## src/rtl/pixel_sink_pkg.sv

```systemverilog
// Shared screen geometry, field widths and the packed pixel record for the
// pixel sink and its FIFO.
package pixel_sink_pkg;
  localparam int SCREEN_W = 160;
  localparam int SCREEN_H = 120;
  localparam int X_W      = 8;
  localparam int Y_W      = 7;
  localparam int C_W      = 3;
  localparam int ADDR_W   = 15;
  localparam int OOB_W    = 8;
  localparam int PIX_W    = X_W + Y_W + C_W;

  typedef struct packed {
    logic [X_W-1:0] x;
    logic [Y_W-1:0] y;
    logic [C_W-1:0] c;
  } pixel_t;
endpackage

```

## src/rtl/pixel_fifo.sv

```systemverilog
// DEPTH x W synchronous FIFO with a combinational head read.
// Push is ignored when full and pop is ignored when empty.
module pixel_fifo #(
  parameter int DEPTH = 4,
  parameter int W     = 18
) (
  input  logic         clk,
  input  logic         resetn,
  input  logic         push,
  input  logic         pop,
  input  logic [W-1:0] wdata,
  output logic [W-1:0] rdata,
  output logic         full,
  output logic         empty
);
  localparam int PW = $clog2(DEPTH);
  localparam int CW = $clog2(DEPTH + 1);

  logic [W-1:0]  mem [DEPTH];
  logic [PW-1:0] wr_ptr, rd_ptr;
  logic [CW-1:0] cnt;
  logic          do_push, do_pop;

  assign full    = (cnt == CW'(DEPTH));
  assign empty   = (cnt == '0);
  assign do_push = push && !full;
  assign do_pop  = pop && !empty;
  assign rdata   = mem[rd_ptr];

  always_ff @(posedge clk or negedge resetn) begin
    if (!resetn) begin
      wr_ptr <= '0;
      rd_ptr <= '0;
      cnt    <= '0;
    end else begin
      // DEPTH is a power of two, so pointer wrap is the natural overflow
      if (do_push) wr_ptr <= wr_ptr + PW'(1);
      if (do_pop)  rd_ptr <= rd_ptr + PW'(1);
      case ({do_push, do_pop})
        2'b10:   cnt <= cnt + CW'(1);
        2'b01:   cnt <= cnt - CW'(1);
        default: cnt <= cnt;
      endcase
    end
  end

  always_ff @(posedge clk) begin
    if (do_push) mem[wr_ptr] <= wdata;
  end
endmodule

```

## src/rtl/pixel_sink.sv

```systemverilog
// Buffers drawer pixels, drops off-screen ones, and issues one framebuffer
// write per in-range pixel whenever the write port is free.
module pixel_sink
  import pixel_sink_pkg::*;
#(
  parameter int WIDTH  = SCREEN_W,
  parameter int HEIGHT = SCREEN_H,
  parameter int DEPTH  = 4
) (
  input  logic              clk,
  input  logic              resetn,
  input  logic              plot,
  input  logic [X_W-1:0]    x_in,
  input  logic [Y_W-1:0]    y_in,
  input  logic [C_W-1:0]    c_in,
  output logic              ready,
  input  logic              mem_busy,
  output logic              mem_we,
  output logic [ADDR_W-1:0] mem_addr,
  output logic [C_W-1:0]    mem_data,
  output logic [ADDR_W-1:0] pix_count,
  output logic [OOB_W-1:0]  oob_count,
  output logic              overflow,
  input  logic              clear
);
  pixel_t              in_px, head;
  logic                full, empty, pop, in_range;
  logic [ADDR_W-1:0]   addr;

  assign in_px = '{x: x_in, y: y_in, c: c_in};
  assign ready = !full;
  assign pop   = !empty && !mem_busy;

  pixel_fifo #(.DEPTH(DEPTH), .W(PIX_W)) u_fifo (
    .clk    (clk),
    .resetn (resetn),
    .push   (plot),
    .pop    (pop),
    .wdata  (in_px),
    .rdata  (head),
    .full   (full),
    .empty  (empty)
  );

  assign in_range = (int'(head.x) < WIDTH) && (int'(head.y) < HEIGHT);

  generate
    if (WIDTH == 160) begin : g_shift
      // y*160 = y*128 + y*32
      assign addr = (ADDR_W'(head.y) << 7) + (ADDR_W'(head.y) << 5) + ADDR_W'(head.x);
    end else begin : g_mul
      assign addr = ADDR_W'(int'(head.y) * WIDTH + int'(head.x));
    end
  endgenerate

  always_ff @(posedge clk or negedge resetn) begin
    if (!resetn) begin
      mem_we   <= 1'b0;
      mem_addr <= '0;
      mem_data <= '0;
    end else begin
      mem_we <= pop && in_range;
      if (pop && in_range) begin
        mem_addr <= addr;
        mem_data <= head.c;
      end
    end
  end

  always_ff @(posedge clk or negedge resetn) begin
    if (!resetn) begin
      pix_count <= '0;
      oob_count <= '0;
      overflow  <= 1'b0;
    end else if (clear) begin
      pix_count <= '0;
      oob_count <= '0;
      overflow  <= 1'b0;
    end else begin
      if (mem_we && pix_count != '1)         pix_count <= pix_count + ADDR_W'(1);
      if (pop && !in_range && oob_count != '1) oob_count <= oob_count + OOB_W'(1);
      if (plot && !ready)                    overflow  <= 1'b1;
    end
  end
endmodule
```

## config.mk

```make
export PLATFORM = asap7
export DESIGN_NAME = pixel_sink
export DESIGN_NICKNAME = d
export VERILOG_FILES = /design/src/rtl/pixel_sink_pkg.sv /design/src/rtl/pixel_fifo.sv /design/src/rtl/pixel_sink.sv
export SDC_FILE = /design/constraint.sdc
export NUM_CORES = 1
export LEC_CHECK = 0
export BUFFER_PORTS_ARGS = -buffer_cell BUFx2_ASAP7_75t_R
export CELL_PAD_IN_SITES_DETAIL_PLACEMENT = 1
export CELL_PAD_IN_SITES_GLOBAL_PLACEMENT = 2
export CORE_UTILIZATION = 40
export CORNER = WC
export CTS_CLUSTER_SIZE = 28
export DETAILED_ROUTE_END_ITERATION = 8
export GPL_ROUTABILITY_DRIVEN = 0
export PLACE_DENSITY = 0.9
export SYNTH_ARGS = -nofsm -noshare
export SYNTH_HDL_FRONTEND = slang
export SYNTH_SLANG_ARGS = --single-unit
```

## constraint.sdc

```tcl
# times in ps, capacitances in fF
create_clock -name clk -period 990 [get_ports clk]
set_input_delay 49.5 -clock clk [delete_from_list [all_inputs] [get_ports clk]]
set_output_delay 49.5 -clock clk [all_outputs]
set_load 0.5 [all_outputs]
```

==> results of run 1 <==
[repair_timing]
action	4_1_cts	5_1_grt
endpoints found under the hold margin	94	1
gates resized for setup	0	0
hold buffers	43	1
[worst paths after layout]
check	start	endpoint	slack (ps)	cells after the start
max	u_fifo.rd_ptr[1]	mem_addr[10]	179	12
max in group asynchronous	resetn	mem_addr[10]	889	4
min reg2reg	pix_count[14]	pix_count[13]	95	1
min in group asynchronous	resetn	pix_count[7]	20	4
min	clear	pix_count[13]	14	5
max reg2reg	u_fifo.rd_ptr[1]	mem_addr[10]	179	12
[report_power, final]
| group | total (mW) | switching, mW | internal [mW] |
|---|---|---|---|
| Sequential | 0.229 | 0.0352 | 0.193 |
| Combinational | 0.433 | 0.203 | 0.229 |
| Clock | 0.148 | 0.0505 | 0.0971 |
[area by class of cell]
| type | count | area [sq um] | share of cell area |
|---|---|---|---|
| Tap cell | 110 | 3.21 | 0.0294 |
| Clock inverter | 8 | 0.758 | 0.00695 |
| Multi-Input combinational cell | 430 | 44.9 | 0.411 |
| Tie cell | 50 | 2.19 | 0.0200 |
| Timing Repair Buffer | 119 | 8.69 | 0.0796 |
| Sequential cell | 122 | 39.9 | 0.366 |
| Inverter | 88 | 3.91 | 0.0358 |
| Clock buffer | 24 | 5.55 | 0.0509 |
[synth_stat cells]
cell and number:
DFFASRHQNx1_ASAP7_75t_R 50, OAI21x1_ASAP7_75t_R 8, AND2x2_ASAP7_75t_R 24, OA31x2_ASAP7_75t_R 2, TIEHIx1_ASAP7_75t_R 1, BUFx3_ASAP7_75t_R 2
AO211x2_ASAP7_75t_R 8, AO22x1_ASAP7_75t_R 1, OR5x1_ASAP7_75t_R 2, AND5x1_ASAP7_75t_R 3, XNOR2x1_ASAP7_75t_R 2, AOI22x1_ASAP7_75t_R 3
NOR2x1_ASAP7_75t_R 82, AO21x1_ASAP7_75t_R 88, OR3x1_ASAP7_75t_R 19, OA222x2_ASAP7_75t_R 1, AO31x2_ASAP7_75t_R 2, OA21x2_ASAP7_75t_R 17
NAND2x1_ASAP7_75t_R 43, OR2x2_ASAP7_75t_R 12, AOI21x1_ASAP7_75t_R 4, AND3x1_ASAP7_75t_R 18, XOR2x2_ASAP7_75t_R 2, INVx2_ASAP7_75t_R 1
XNOR2x2_ASAP7_75t_R 23, MAJx2_ASAP7_75t_R 2, DFFHQNx1_ASAP7_75t_R 72, BUFx2_ASAP7_75t_R 34, BUFx12f_ASAP7_75t_R 2, BUFx4f_ASAP7_75t_R 2
AND4x1_ASAP7_75t_R 4, OA211x2_ASAP7_75t_R 36, INVx4_ASAP7_75t_R 1, OR4x1_ASAP7_75t_R 10, FAx1_ASAP7_75t_R 2, AO221x1_ASAP7_75t_R 1
AOI211x1_ASAP7_75t_R 6, OA22x2_ASAP7_75t_R 3, INVx1_ASAP7_75t_R 86, NOR3x1_ASAP7_75t_R 2
[layer usage]
metal / share of wire / vias up / GRT usage / wire length [microns]
M4: 0.067 / 41 / 0.0189 / 124
M3: 0.49 / 253 / 0.156 / 916
M6: 0 / 0 / 0 / 0
M7: 0 / - / 0 / 0
M1: - / 2493 / - / -
M5: 0.021 / 0 / 0.0210 / 38
M2: 0.42 / 3497 / 0.183 / 772
[layout by cell type (no fill, tap or decap), drive strengths merged]
master,synthesis,final
AND2,24,24
AND3,18,18
AND4,4,4
AND5,3,3
AO21,88,88
AO211,8,8
AO22,1,1
AO221,1,1
AO31,2,2
AOI21,4,4
AOI211,6,6
AOI22,3,3
BUF,40,143
DFFASRHQN,50,50
DFFHQN,72,72
FA,2,2
INV,88,96
MAJ,2,2
NAND2,43,43
NOR2,82,82
NOR3,2,2
OA21,17,17
OA211,36,36
OA22,3,3
OA222,1,1
OA31,2,2
OAI21,8,8
OR2,12,12
OR3,19,19
OR4,10,10
OR5,2,2
TIEHI,1,50
XNOR2,25,25
XOR2,2,2
[cells by family (layout without fill, tap and decap cells)]
group / after synthesis / in the layout / synth area share
AO/OA/AOI/OAI: 180 / 180 / 0.219
XOR/XNOR: 27 / 27 / 0.0473
adder cells (fa/ha/maj): 4 / 4 / 0.00728
buffers and inverters: 128 / 239 / 0.0794
flip-flops: 122 / 122 / 0.433
other: 1 / 50 / 0.000475
AND/OR/NAND/NOR: 219 / 219 / 0.213
[tightest hold or removal path, delay by kind of cell]
family                 cells  cell delay [ps]
buffers and inverters      3               73
AO/OA/AOI/OAI              2               36
[registers in the layout, indices dropped and copies added, names as in the netlist]
register and count:
overflow 1, u_fifo.wr_ptr 2, u_fifo.mem 72, oob_count 8
mem_data 3, u_fifo.rd_ptr 2, mem_addr 15, mem_we 1
pix_count 15, u_fifo.cnt 3
==> results, run 1 <==
- The kind of critical path is flop to flop.
- For this run, the number of Yosys warnings is 1.
- At the pin with the least slew margin, the transition time is 273 ps.
- The relative area change from synthesis to final layout is 18.4%.
- In this run the worst hold path is classified as input port to flop.
- The residual overflow from global routing is 0.
- Hold is met by 13.6 ps.
- Clock-pin slew was measured on the worst setup and hold paths at 23 ps.
- The final layout net count is 853.
- The number of buffers created by CTS is 17.
- The routed wire length is 1.85 mm.
- The number of buffer cells added on primary ports is 66.
- The maximum net fanout on the critical path is 44.
- The time the worst path needs with I/O delays and setup is 811 ps.
- The leakage power of the design is 1160 nW.
- The total power of the final layout is 0.810 mW.
- The worst setup skew after layout is 8.24 ps.
- The effective utilization at floorplan is 0.411.
- At the end of the flow the core is filled with cells to 0.486.
- The combined area of all synthesized cells is 92.2 sq um.
- At the later pin of the worst-skew pair, clock insertion delay measures 122 ps.
- The via count of the first global-routing pass is 6205.
- The die is 17.2 microns wide.
- The remaining antenna violation count after routing is 0.
- The endpoint class of the critical path is a flop.
- Traced cell by cell, the critical path runs through BUFx3 > NAND2x1 > OA211x2 > NOR2x1 > INVx2 > FAx1 > FAx1 > OA211x2 > AO221x1 > XNOR2x2 > NOR2x1 > AO21x1.
- The floorplan has 55 rows.
- Across every metal layer, demand over resource in global routing totals 0.0777.
- Once routing completed, OpenROAD measured the worst setup slack at 179 ps.
- The type of origin of the critical path is a flop.
- The total number of vias is 6284.
- In this run, distinct cell masters in the synthesized netlist total 40.
- After the first detailed-routing iteration, the DRC count stood at 117.
- The worst-case IR drop observed on VDD is 3140 uV.
- Once placement completed, the tool counted placed cells totaling 875.
- Timing would allow up to 1230 MHz.
- Counting the fill cells in the layout gives 1456.
- The total power divided by cell area is 7420 nW/um^2.
- The die span in y is 17.2 microns.
- The area after detailed placement is 99.6 sq um.
- The CTS tree is built.
- After detailed routing, the number of remaining DRC violations is 0.
- The final critical-path share of the clock period is 0.819.
- The count of TritonRoute iterations in the first routing pass is 3.
- Dividing the detail-routed via count by the number of cells gives 6.61.
- For this design the top-level I/O count stands at 67.
- Entering global routing, the biggest net connects 45 pins.
- The family with the most delay on the worst path is compound AO/OA/AOI/OAI gates.
- The final non-filler cell total is 951.
- The final HPWL from detailed placement is 1.33 mm.
- The region available for standard cell placement spans 225 sq um.
- The final setup TNS is 0 ps.
- The post-route cell area is 109 sq um.
- The number of antenna cells inserted is 0.
- Together, buffers and inverters on the worst path number 2.
- The number of flip-flops and latches in the synthesized netlist is 122.
- On the critical path, the stage with the largest delay is an instance of FAx1_ASAP7_75t_R.
- The fraction of layout instances using a drive strength above 1 is 0.339.
- In the synthesized netlist, the number of instances is 681.
- The global-route wire length before repair is 3.04 mm.
- The run finished with clean final reports.
- The synthesized area per cell is 0.135 sq um.
- Max-cap violations in this run came to 0.
- The maximum clock path buffer count is 2.
- At the worst endpoint, the required time is 1078 ps.
- The portion of the post-synthesis area used by sequential elements is 0.433.
- The biggest cell delay along the critical path is 120 ps.
- The area of the die is 295 sq um.
- The total count of max-transition violations in the final report is 0.
- Setup repair after global routing left no endpoint under its margin.
- The leading area contributor after synthesis is DFFHQNx1_ASAP7_75t_R.
- The final routed wire length divided by cell count is 1.95 microns.
- The arrival time at the worst endpoint is 899 ps.
- The share of Yosys cell area claimed by the top area cell type is 0.228.
- Yosys attributes the largest share of cell area to DFFHQNx1_ASAP7_75t_R 23%, DFFASRHQNx1_ASAP7_75t_R 21%, AO21x1_ASAP7_75t_R 8.4%.
- Setup violations remaining at the end of the flow were counted as 0.
- The worst pin sits at a relative slew slack of 0.147.
- The root buffer cell chosen for the clock tree is BUFx4_ASAP7_75t_R.
- The hold violation total from the final report is 0.
- The clock sink count is 122.
- CTS built an H-tree with a depth of 4.
- Buffers added to address setup during post-CTS repair amount to 0.
- Timing analysis after detailed placement gives a worst setup slack of 194 ps.
Note: power is estimated with default switching activity, not from simulation.
==> inputs of run 2 (changes only) <==
- ABC_AREA: not set -> 1
- CORE_UTILIZATION: 40 -> 36
- PLACE_DENSITY: 0.9 -> 0.86
- clock period: 990 -> 726 ps (I/O delays scaled with it)
==> run 2 against run 1 <==
Effect of this change: hold slack lost 11 ps; die area up 16%; clock power rose by 26%; area after synthesis grew 6.1%; clock-buffer cell count fell by 1; fmax rose by 16%; flip-flop and latch count is the same; via count up 1.2%; synthesized cell count is 7.0% higher; critical path type unchanged; critical endpoint is now mem_addr[4]; largest cell class unchanged; largest power group unchanged.
==> results, run 2 <==
- The run finished with clean final reports.
- The final setup TNS came to 0 ps (unchanged).
- The total number of vias is 6362 (+1.2%).
- The synthesized area per cell came to 0.134 sq um (-0.93%).
- The critical path required time is 816 ps (-262 ps).
- The detailed router's first-iteration violation count is 84 (-28%).
- Counting instances in the post-synthesis netlist gives the leading cell types as 113 x NAND2x1_ASAP7_75t_R, 78 x INVx1_ASAP7_75t_R, 78 x NOR2x1_ASAP7_75t_R.
- The floorplan die width came to 18.5 microns (+7.6%).
- The number of placed cells counting well taps is 944 (+7.9%).
- The count of mapped cells out of synthesis came to 729 (+7.0%).
- The final routed wire length divided by cell count is 1.77 microns (-9.1%).
- The largest net degree at the start of global routing is 39 (-13%).
- On the critical path, the stage with the largest delay is an instance of DFFASRHQNx1_ASAP7_75t_R.
- TritonCTS built the clock tree.
- The number of violations of the max-capacitance limit came to 0 (unchanged).
- The number of filler instances in the final layout came to 1702 (+17%).
- The leakage power of the design is 1210 nW (+4.3%).
- The final cell utilization of the core is 0.436 (-0.0502).
- The number of core rows came to 60 (+9.1%).
- The M2 layer usage reported by global route is 0.157 (-0.0259).
- The kind of critical path is flop to flop.
- The residual overflow from global routing was 0 (unchanged).
- The arrival time at the worst endpoint is 786 ps (-113 ps).
- The final routed DRC violation total is 0 (unchanged).
- The worst slack after detailed placement was -21.3 ps (-215 ps).
- The highest achievable clock rate is 1440 MHz (+16%).
- The total count of max-transition violations in the final report is 0 (unchanged).
- The depth of the worst register-to-register path is 12 (unchanged).
- The via density per instance is 6.16 (-6.7%).
- The effective utilization at floorplan is 0.368 (-0.0429).
- The tree is rooted in a BUFx4_ASAP7_75t_R.
- The commonest non-fill, non-tap cell in the layout is BUFx2_ASAP7_75t_R.
- Yosys instantiated no cell more often than NAND2x1_ASAP7_75t_R.
- The share of Yosys cell area claimed by the top area cell type was 0.215 (-0.0130).
- The post-route cell area came to 116 sq um (+6.2%).
- The clock slew seen by the registers of the worst setup and hold paths is 23 ps (about the same).
- The count of warnings emitted by yosys was 1 (unchanged).
- The number of buffer cells added on primary ports came to 66 (unchanged).
- The post-synthesis async set-or-reset flop share is 0.410 (unchanged).
- The register with the most flip-flops is u_fifo.mem.
- In the layout the commonest cells are 129 x BUFx2_ASAP7_75t_R, 113 x NAND2x1_ASAP7_75t_R, 78 x INVx1_ASAP7_75t_R, 78 x NOR2x1_ASAP7_75t_R, 72 x DFFHQNx1_ASAP7_75t_R.
- The signal on the critical path passes through INVx5 > BUFx2 > NOR2x1 > NOR2x1 > NOR2x2 > NAND2x2 > INVx1 > AO21x2 > NOR2x2 > INVx5 > AOI21x1 > AO21x2.
- The final non-filler cell total is 1032 (+8.5%).
- The min-delay analysis places its worst path in the category input port to asynchronous set/reset pin.
- The worst-case headroom to the max-slew limit came to 0.202 (+0.0552).
- The placeable core area is 266 sq um (+18%).
- The clock sink count is 122 (unchanged).
- The number of antenna cells inserted is 0 (unchanged).
- The biggest cell delay along the critical path is 118 ps (-2 ps).
- The number of unique standard cell types used by synthesis is 38 (-5.0%).
- The hold violation total from the final report is 0 (unchanged).
- The largest registers in the layout are u_fifo.mem: 72 flops, mem_addr: 15 flops, pix_count: 15 flops.
- The final layout net count is 924 (+8.3%).
- The worst setup skew after layout is 9.63 ps (+1.40 ps).
- After synthesis, the cell types taking the most area are DFFHQNx1_ASAP7_75t_R 21%, DFFASRHQNx1_ASAP7_75t_R 19%, NAND2x1_ASAP7_75t_R 10%.
- The buffer and inverter count on the worst path is 4 (+2).
- The final worst setup slack is 29.9 ps (-150 ps).
- The time the worst path needs with I/O delays and setup is 696 ps (-114 ps).
- The leading area contributor after synthesis is DFFHQNx1_ASAP7_75t_R.
- The routed wire length came to 1.83 mm (-1.3%).
- The fraction of layout instances using a drive strength above 1 was 0.325 (-0.0143).
- The number of flip-flops and latches in the synthesized netlist is 122 (unchanged).
- The commonest register cell after synthesis is DFFHQNx1_ASAP7_75t_R.
- The number of setup violations in the final report was 0 (unchanged).
- The endpoint identified for the worst register-to-register timing path is mem_addr[4].
- The number of top-level design ports is 67 (unchanged).
- In this run the most used layer during global routing was M2.
- The flip-flop count of the largest register after layout came to 72 (unchanged).
- The maximum clock path buffer count was 2 (unchanged).
- The clock latency on the worst-skew pair came to 125 ps (+3 ps).
- The global routing M3 resource utilization is 0.132 (-0.0236).
- The remaining antenna violation count after routing is 0 (unchanged).
- The number of buffers created by CTS was 17 (unchanged).
- Setup repair after global routing left no endpoint under its margin.
- The global-route wire length before repair is 2.97 mm (-2.2%).
- The area of the die came to 341 sq um (+16%).
- The area after detailed placement came to 106 sq um (+6.3%).
- The maximum net fanout on the critical path is 21 (-52%).
- The worst IR drop on VDD is 2770 uV (-12%).
- The via count of the first global-routing pass was 6217 (+0.19%).
- The total routing resource utilization after global routing is 0.0670 (-0.0107).
- The combined area of all synthesized cells came to 97.8 sq um (+6.1%).
- The minimum setup slack among reg-to-reg paths came to 30 ps (-150 ps).
- The H-tree depth was 4 (unchanged).
- The endpoint class of the critical path is a flop.
- The worst-margin pin slew is 255 ps (-17.7 ps).
- The final HPWL from detailed placement came to 1.30 mm (-1.9%).
- The portion of the post-synthesis area used by sequential elements is 0.409 (-0.0248).
- The M4 usage is 0.0217 (+0.00278).
- Grouping stages by cell kind, the critical path spends the most delay in buffers and inverters.
- The die span in y is 18.5 microns (+7.6%).
- The worst setup path is launched from a flop.
- The count of TritonRoute iterations in the first routing pass was 4 (+1).
- The total power divided by cell area is 9780 nW/um^2 (+32%).
- From synthesis to final layout, the design area changed by 18.5%.
- The final critical-path share of the clock period is 0.959 (+0.140).
- The origin of the critical flop-to-flop path is u_fifo.rd_ptr[1].
==> run 2: cell families (layout without fill, tap and decap cells) <==
kind of cell,Yosys count,after routing,synth area share
adder cells (fa/ha/maj),2,2,0.00418
flip-flops,122,122,0.409
AO/OA/AOI/OAI,225,225,0.243
XOR/XNOR,19,19,0.0316
buffers and inverters,115,249,0.0738
other,1,50,0.000447
AND/OR/NAND/NOR,245,245,0.238
==> run 2: power by group <==
part / switching, mW / internal, mW
Combinational: 0.356 / 0.287
Sequential: 0.0444 / 0.257
Clock: 0.0715 / 0.115
==> run 2: worst max path at each step <==
| stage | start | endpoint | slack, ps | cells after the start |
|---|---|---|---|---|
| 2_1_floorplan | u_fifo.rd_ptr[1] | mem_addr[12] | 34 | 12 |
| 3_3_place_gp | u_fifo.rd_ptr[1] | mem_addr[12] | -11 | 11 |
| 3_5_place_dp | u_fifo.rd_ptr[1] | mem_addr[12] | -21 | 11 |
| 4_1_cts | u_fifo.rd_ptr[1] | mem_addr[4] | 16 | 10 |
| 5_1_grt | u_fifo.rd_ptr[1] | mem_addr[4] | 2 | 12 |
| 6_report | u_fifo.rd_ptr[1] | mem_addr[4] | 30 | 12 |
==> run 2: area by class of cell <==
cell class	count	area, sq um	area share
tie	50	2.19	0.0189
inverter	83	3.81	0.0328
timing repair buffer	134	9.97	0.0861
sequential	122	39.9	0.345
clock buffer	23	4.84	0.0418
tap	120	3.50	0.0302
clock inverter	9	1.08	0.00931
multi-input combinational	491	50.5	0.436
==> run 2: metal layers <==
layer,wire (microns),vias up
M7,0,-
M6,0,0
M1,-,2619
M2,804,3540
M5,39,0
M3,882,165
M4,102,38
==> run 2: worst min-delay path, cell delays in order <==
cell and delay (ps):
BUFx2_ASAP7_75t_R 19, BUFx2_ASAP7_75t_R 23, BUFx2_ASAP7_75t_R 27, BUFx3_ASAP7_75t_R 69
==> run 2: what timing repair did <==
item                                    CTS  global route
hold buffers                             49             2
gates resized for setup                   0             1
hold endpoints to repair                106             7
endpoints found under the setup margin    1             8
pin swaps                                 1             1
setup buffers                             2             3
==> run 2: per-stage QoR <==
step | hold slack, ps | total power [mW]
after global routing | 0.289 | 1.18
after CTS | 0.955 | 1.14
after floorplan | 8.05 | 0.884
after global placement | 70.9 | 0.936
after detailed placement | 70.5 | 0.942
final | 2.65 | 1.13
==> inputs of run 3 (changes only) <==
- CORE_UTILIZATION: 36 -> 40
- PLACE_DENSITY: 0.86 -> 0.89
- clock period: 726 -> 740 ps (I/O delays scaled with it)
==> run 3 against run 2 <==
Effect of this change: sequential share of layout area increased by 0.052 points; flip-flop and latch count unchanged; total power decreased by 1.8%; critical path type unchanged; via count increased by 1.3%; largest power group unchanged.
==> results, run 3 (synthesis gave the netlist of run 2 again) <==
- The slowest stage of the critical path belongs to the cell DFFASRHQNx1_ASAP7_75t_R.
- The clock latency on the worst-skew pair is 122 ps (-3 ps).
- The flip-flop count of the largest register after layout came to 72 (unchanged).
- The critical path in this run is classified as flop to flop.
- The final HPWL from detailed placement is 1.31 mm (+0.60%).
- TritonCTS built the clock tree.
- The maximum clock path buffer count was 2 (unchanged).
- The switching share of total power came to 0.415 (-0.00141).
- The class of the tightest hold or removal check is input port to flop.
- The hold violation total from the final report is 0 (unchanged).
- The final setup TNS is 0 ps (unchanged).
- Setup repair after global routing left no endpoint under its margin.
- The total routing resource utilization after global routing is 0.0761 (+0.00908).
- The leakage power of the design is 1210 nW (+0.50%).
- The clock slew seen by the registers of the worst setup and hold paths is 22 ps (about the same).
- The effective utilization at floorplan came to 0.407 (+0.0394).
- The most common cell type on the critical path is OAI21x1_ASAP7_75t_R.
- The biggest cell delay along the critical path was 117 ps (about the same).
- The cell count along the critical path was 13 (+1).
- The worst-margin pin slew was 254 ps (-1.45 ps).
- The final layout net count came to 924 (unchanged).
- The worst setup skew after layout is 7.68 ps (-1.95 ps).
- The buffer and inverter count on the worst path is 3 (-1).
- The number of antenna cells inserted is 0 (unchanged).
- The family with the most delay on the worst path is compound AO/OA/AOI/OAI gates.
- The power spent charging and discharging nets is 0.462 mW (-2.1%).
- The endpoint identified for the worst register-to-register timing path is mem_addr[12].
- Clock tree synthesis selected as its root buffer the cell BUFx4_ASAP7_75t_R.
- The minimum setup slack among reg-to-reg paths was 57 ps (+28 ps).
- The clock sink count was 122 (unchanged).
- The area of the die is 311 sq um (-8.9%).
- The via density per instance is 6.28 (+1.8%).
- The maximum net fanout on the critical path is 23 (+9.5%).
- The largest registers in the layout are u_fifo.mem: 72 flops, mem_addr: 15 flops, pix_count: 15 flops.
- The highest achievable clock rate is 1470 MHz (+2.0%).
- The endpoint class of the critical path is a flop.
- The internal power component is 0.649 mW (-1.5%).
- The fraction of layout instances using a drive strength above 1 is 0.325 (unchanged).
- The placeable core area is 240 sq um (-9.7%).
- The depth of the worst register-to-register path is 13 (+1).
- The origin of the critical flop-to-flop path is u_fifo.rd_ptr[1].
- The number of top-level design ports is 67 (unchanged).
- The global-route wire length before repair is 3.05 mm (+2.7%).
- The count of TritonRoute iterations in the first routing pass was 3 (-1).
- The post-cts sizing count is 0 (unchanged).
- The remaining antenna violation count after routing is 0 (unchanged).
- The final routed wire length divided by cell count is 1.78 microns (+0.58%).
- The flow ran to the end, and the final reports show no timing, DRC or antenna violations.
- The via count of the first global-routing pass is 6401 (+3.0%).
- The floorplan die width was 17.6 microns (-4.6%).
- The amount of wire on M3 after detailed routing is 910 microns (+3.2%).
- The register with the most flip-flops is u_fifo.mem.
- The number of buffer cells added on primary ports is 66 (unchanged).
- The number of violations of the max-capacitance limit is 0 (unchanged).
- The combinational cell fraction of total power came to 0.567 (-0.002).
- The worst-case headroom to the max-slew limit came to 0.207 (+0.00453).
- The detailed router's first-iteration violation count was 78 (-7.1%).
- The total count of max-transition violations in the final report was 0 (unchanged).
- The hold path endpoint is overflow.
- The number of setup violations in the final report came to 0 (unchanged).
- The worst setup path is launched from a flop.
- The residual overflow from global routing was 0 (unchanged).
- The number of cells on the worst hold path is 4.
- The length of routed M4 wiring is 99 microns (-2.9%).
- The number of core rows came to 57 (-5.0%).
- The wire length the detailed router placed on M2 is 779 microns (-3.1%).
- The worst IR drop on VDD is 2710 uV (-2.2%).
- The startpoint identified for the worst hold timing path is plot.
- The fraction of power consumed by the clock network was 0.167 (+0.002).
- The arrival time at the worst endpoint is 768 ps (-18 ps).
- The total power divided by cell area is 9620 nW/um^2 (-1.6%).
- Tracing the worst setup path back leads to its startpoint at u_fifo.rd_ptr[1].
- The time the worst path needs with I/O delays and setup is 683 ps (-13.6 ps).
- The final routed DRC violation total is 0 (unchanged).
- The routed wire length is 1.83 mm (unchanged).
- The total power of the final layout was 1.11 mW (-1.8%).
- Traced cell by cell, the critical path runs through INVx5 > BUFx3 > NOR2x1 > OAI22x1 > NAND2x1 > AOI21x1 > INVx1 > FAx1 > OAI21x1 > NOR2x1 > OAI21x1 > XOR2x1 > OAI21x1.
- The number of buffers created by CTS is 17 (unchanged).
- The total number of vias came to 6442 (+1.3%).
- In the layout the commonest cells are 127 x BUFx2_ASAP7_75t_R, 113 x NAND2x1_ASAP7_75t_R, 78 x INVx1_ASAP7_75t_R, 78 x NOR2x1_ASAP7_75t_R, 72 x DFFHQNx1_ASAP7_75t_R.
- The critical path required time is 825 ps (+9 ps).
- The largest net degree at the start of global routing was 36 (-7.7%).
- The H-tree depth came to 4 (unchanged).
- The library cell used most frequently in the layout, excluding fill and tap cells, is BUFx2_ASAP7_75t_R.
- The final critical-path share of the clock period was 0.922 (-0.0365).
- The fraction of power consumed by sequential logic was 0.265 (about the same).
- The die span in y is 17.6 microns (-4.6%).
- The relative area change from synthesis to final layout is 18.4%.
run 3: worst max path at each step:
stage	end
after floorplan	mem_addr[12]
after global placement	mem_addr[12]
after detailed placement	mem_addr[12]
after CTS	mem_addr[12]
after global routing	mem_addr[12]
final	mem_addr[12]
run 3: cell type report:
class                           instances  area (sq um)
Sequential cell                       122          39.9
Tap cell                              114          3.32
Clock inverter                          9         0.860
Multi-Input combinational cell        491          50.5
Fill cell                            1632           124
Tie cell                               50          2.19
Inverter                               83          3.79
Timing Repair Buffer                  134          10.0
Clock buffer                           23          5.00
run 3: worst min-delay path, cell delays in order:
cell                delay [ps]
BUFx2_ASAP7_75t_R           23
BUFx2_ASAP7_75t_R           30
AND3x1_ASAP7_75t_R          25
OA21x2_ASAP7_75t_R          34
run 3: per-layer routing:
metal / track usage / vias to the layer above / part of all wire
M1: - / 2620 / -
M2: 0.177 / 3602 / 0.43
M3: 0.157 / 175 / 0.50
M4: 0.0189 / 45 / 0.054
M5: 0.0183 / 0 / 0.021
M6: 0 / 0 / 0
M7: 0 / - / 0
run 3: power groups by stage:
stage / clock network, mW / logic, mW / registers, mW
floorplan: 0 / 0.573 / 0.295
global placement: 0 / 0.617 / 0.300
detailed placement: 0 / 0.624 / 0.300
CTS: 0.189 / 0.631 / 0.296
global route: 0.194 / 0.670 / 0.300
finish: 0.186 / 0.632 / 0.295
run 3: metrics by stage:
| step | hold WS [ps] | instances | area (sq um) | utilization | setup slack [ps] |
|---|---|---|---|---|---|
| 2_1_floorplan | 8.75 | 778 | 99.9 | - | 48.1 |
| 3_3_place_gp | 84.6 | 940 | 106 | 0.441 | 17.8 |
| 3_5_place_dp | 86.4 | 940 | 106 | 0.441 | 4.74 |
| 4_1_cts | 2.53 | 1024 | 116 | 0.481 | 0.353 |
| 5_1_grt | 1.66 | 1026 | 116 | 0.482 | 18.8 |
| 6_report | 5.55 | 1026 | 116 | 0.482 | 57.5 |
run 3: timing repair:
item | in CTS | in global routing
endpoints found under the setup margin | 1 | 1
hold endpoints to repair | 118 | 0
setup buffers | 0 | 2
pin swaps | 1 | 1
hold buffers | 52 | 0
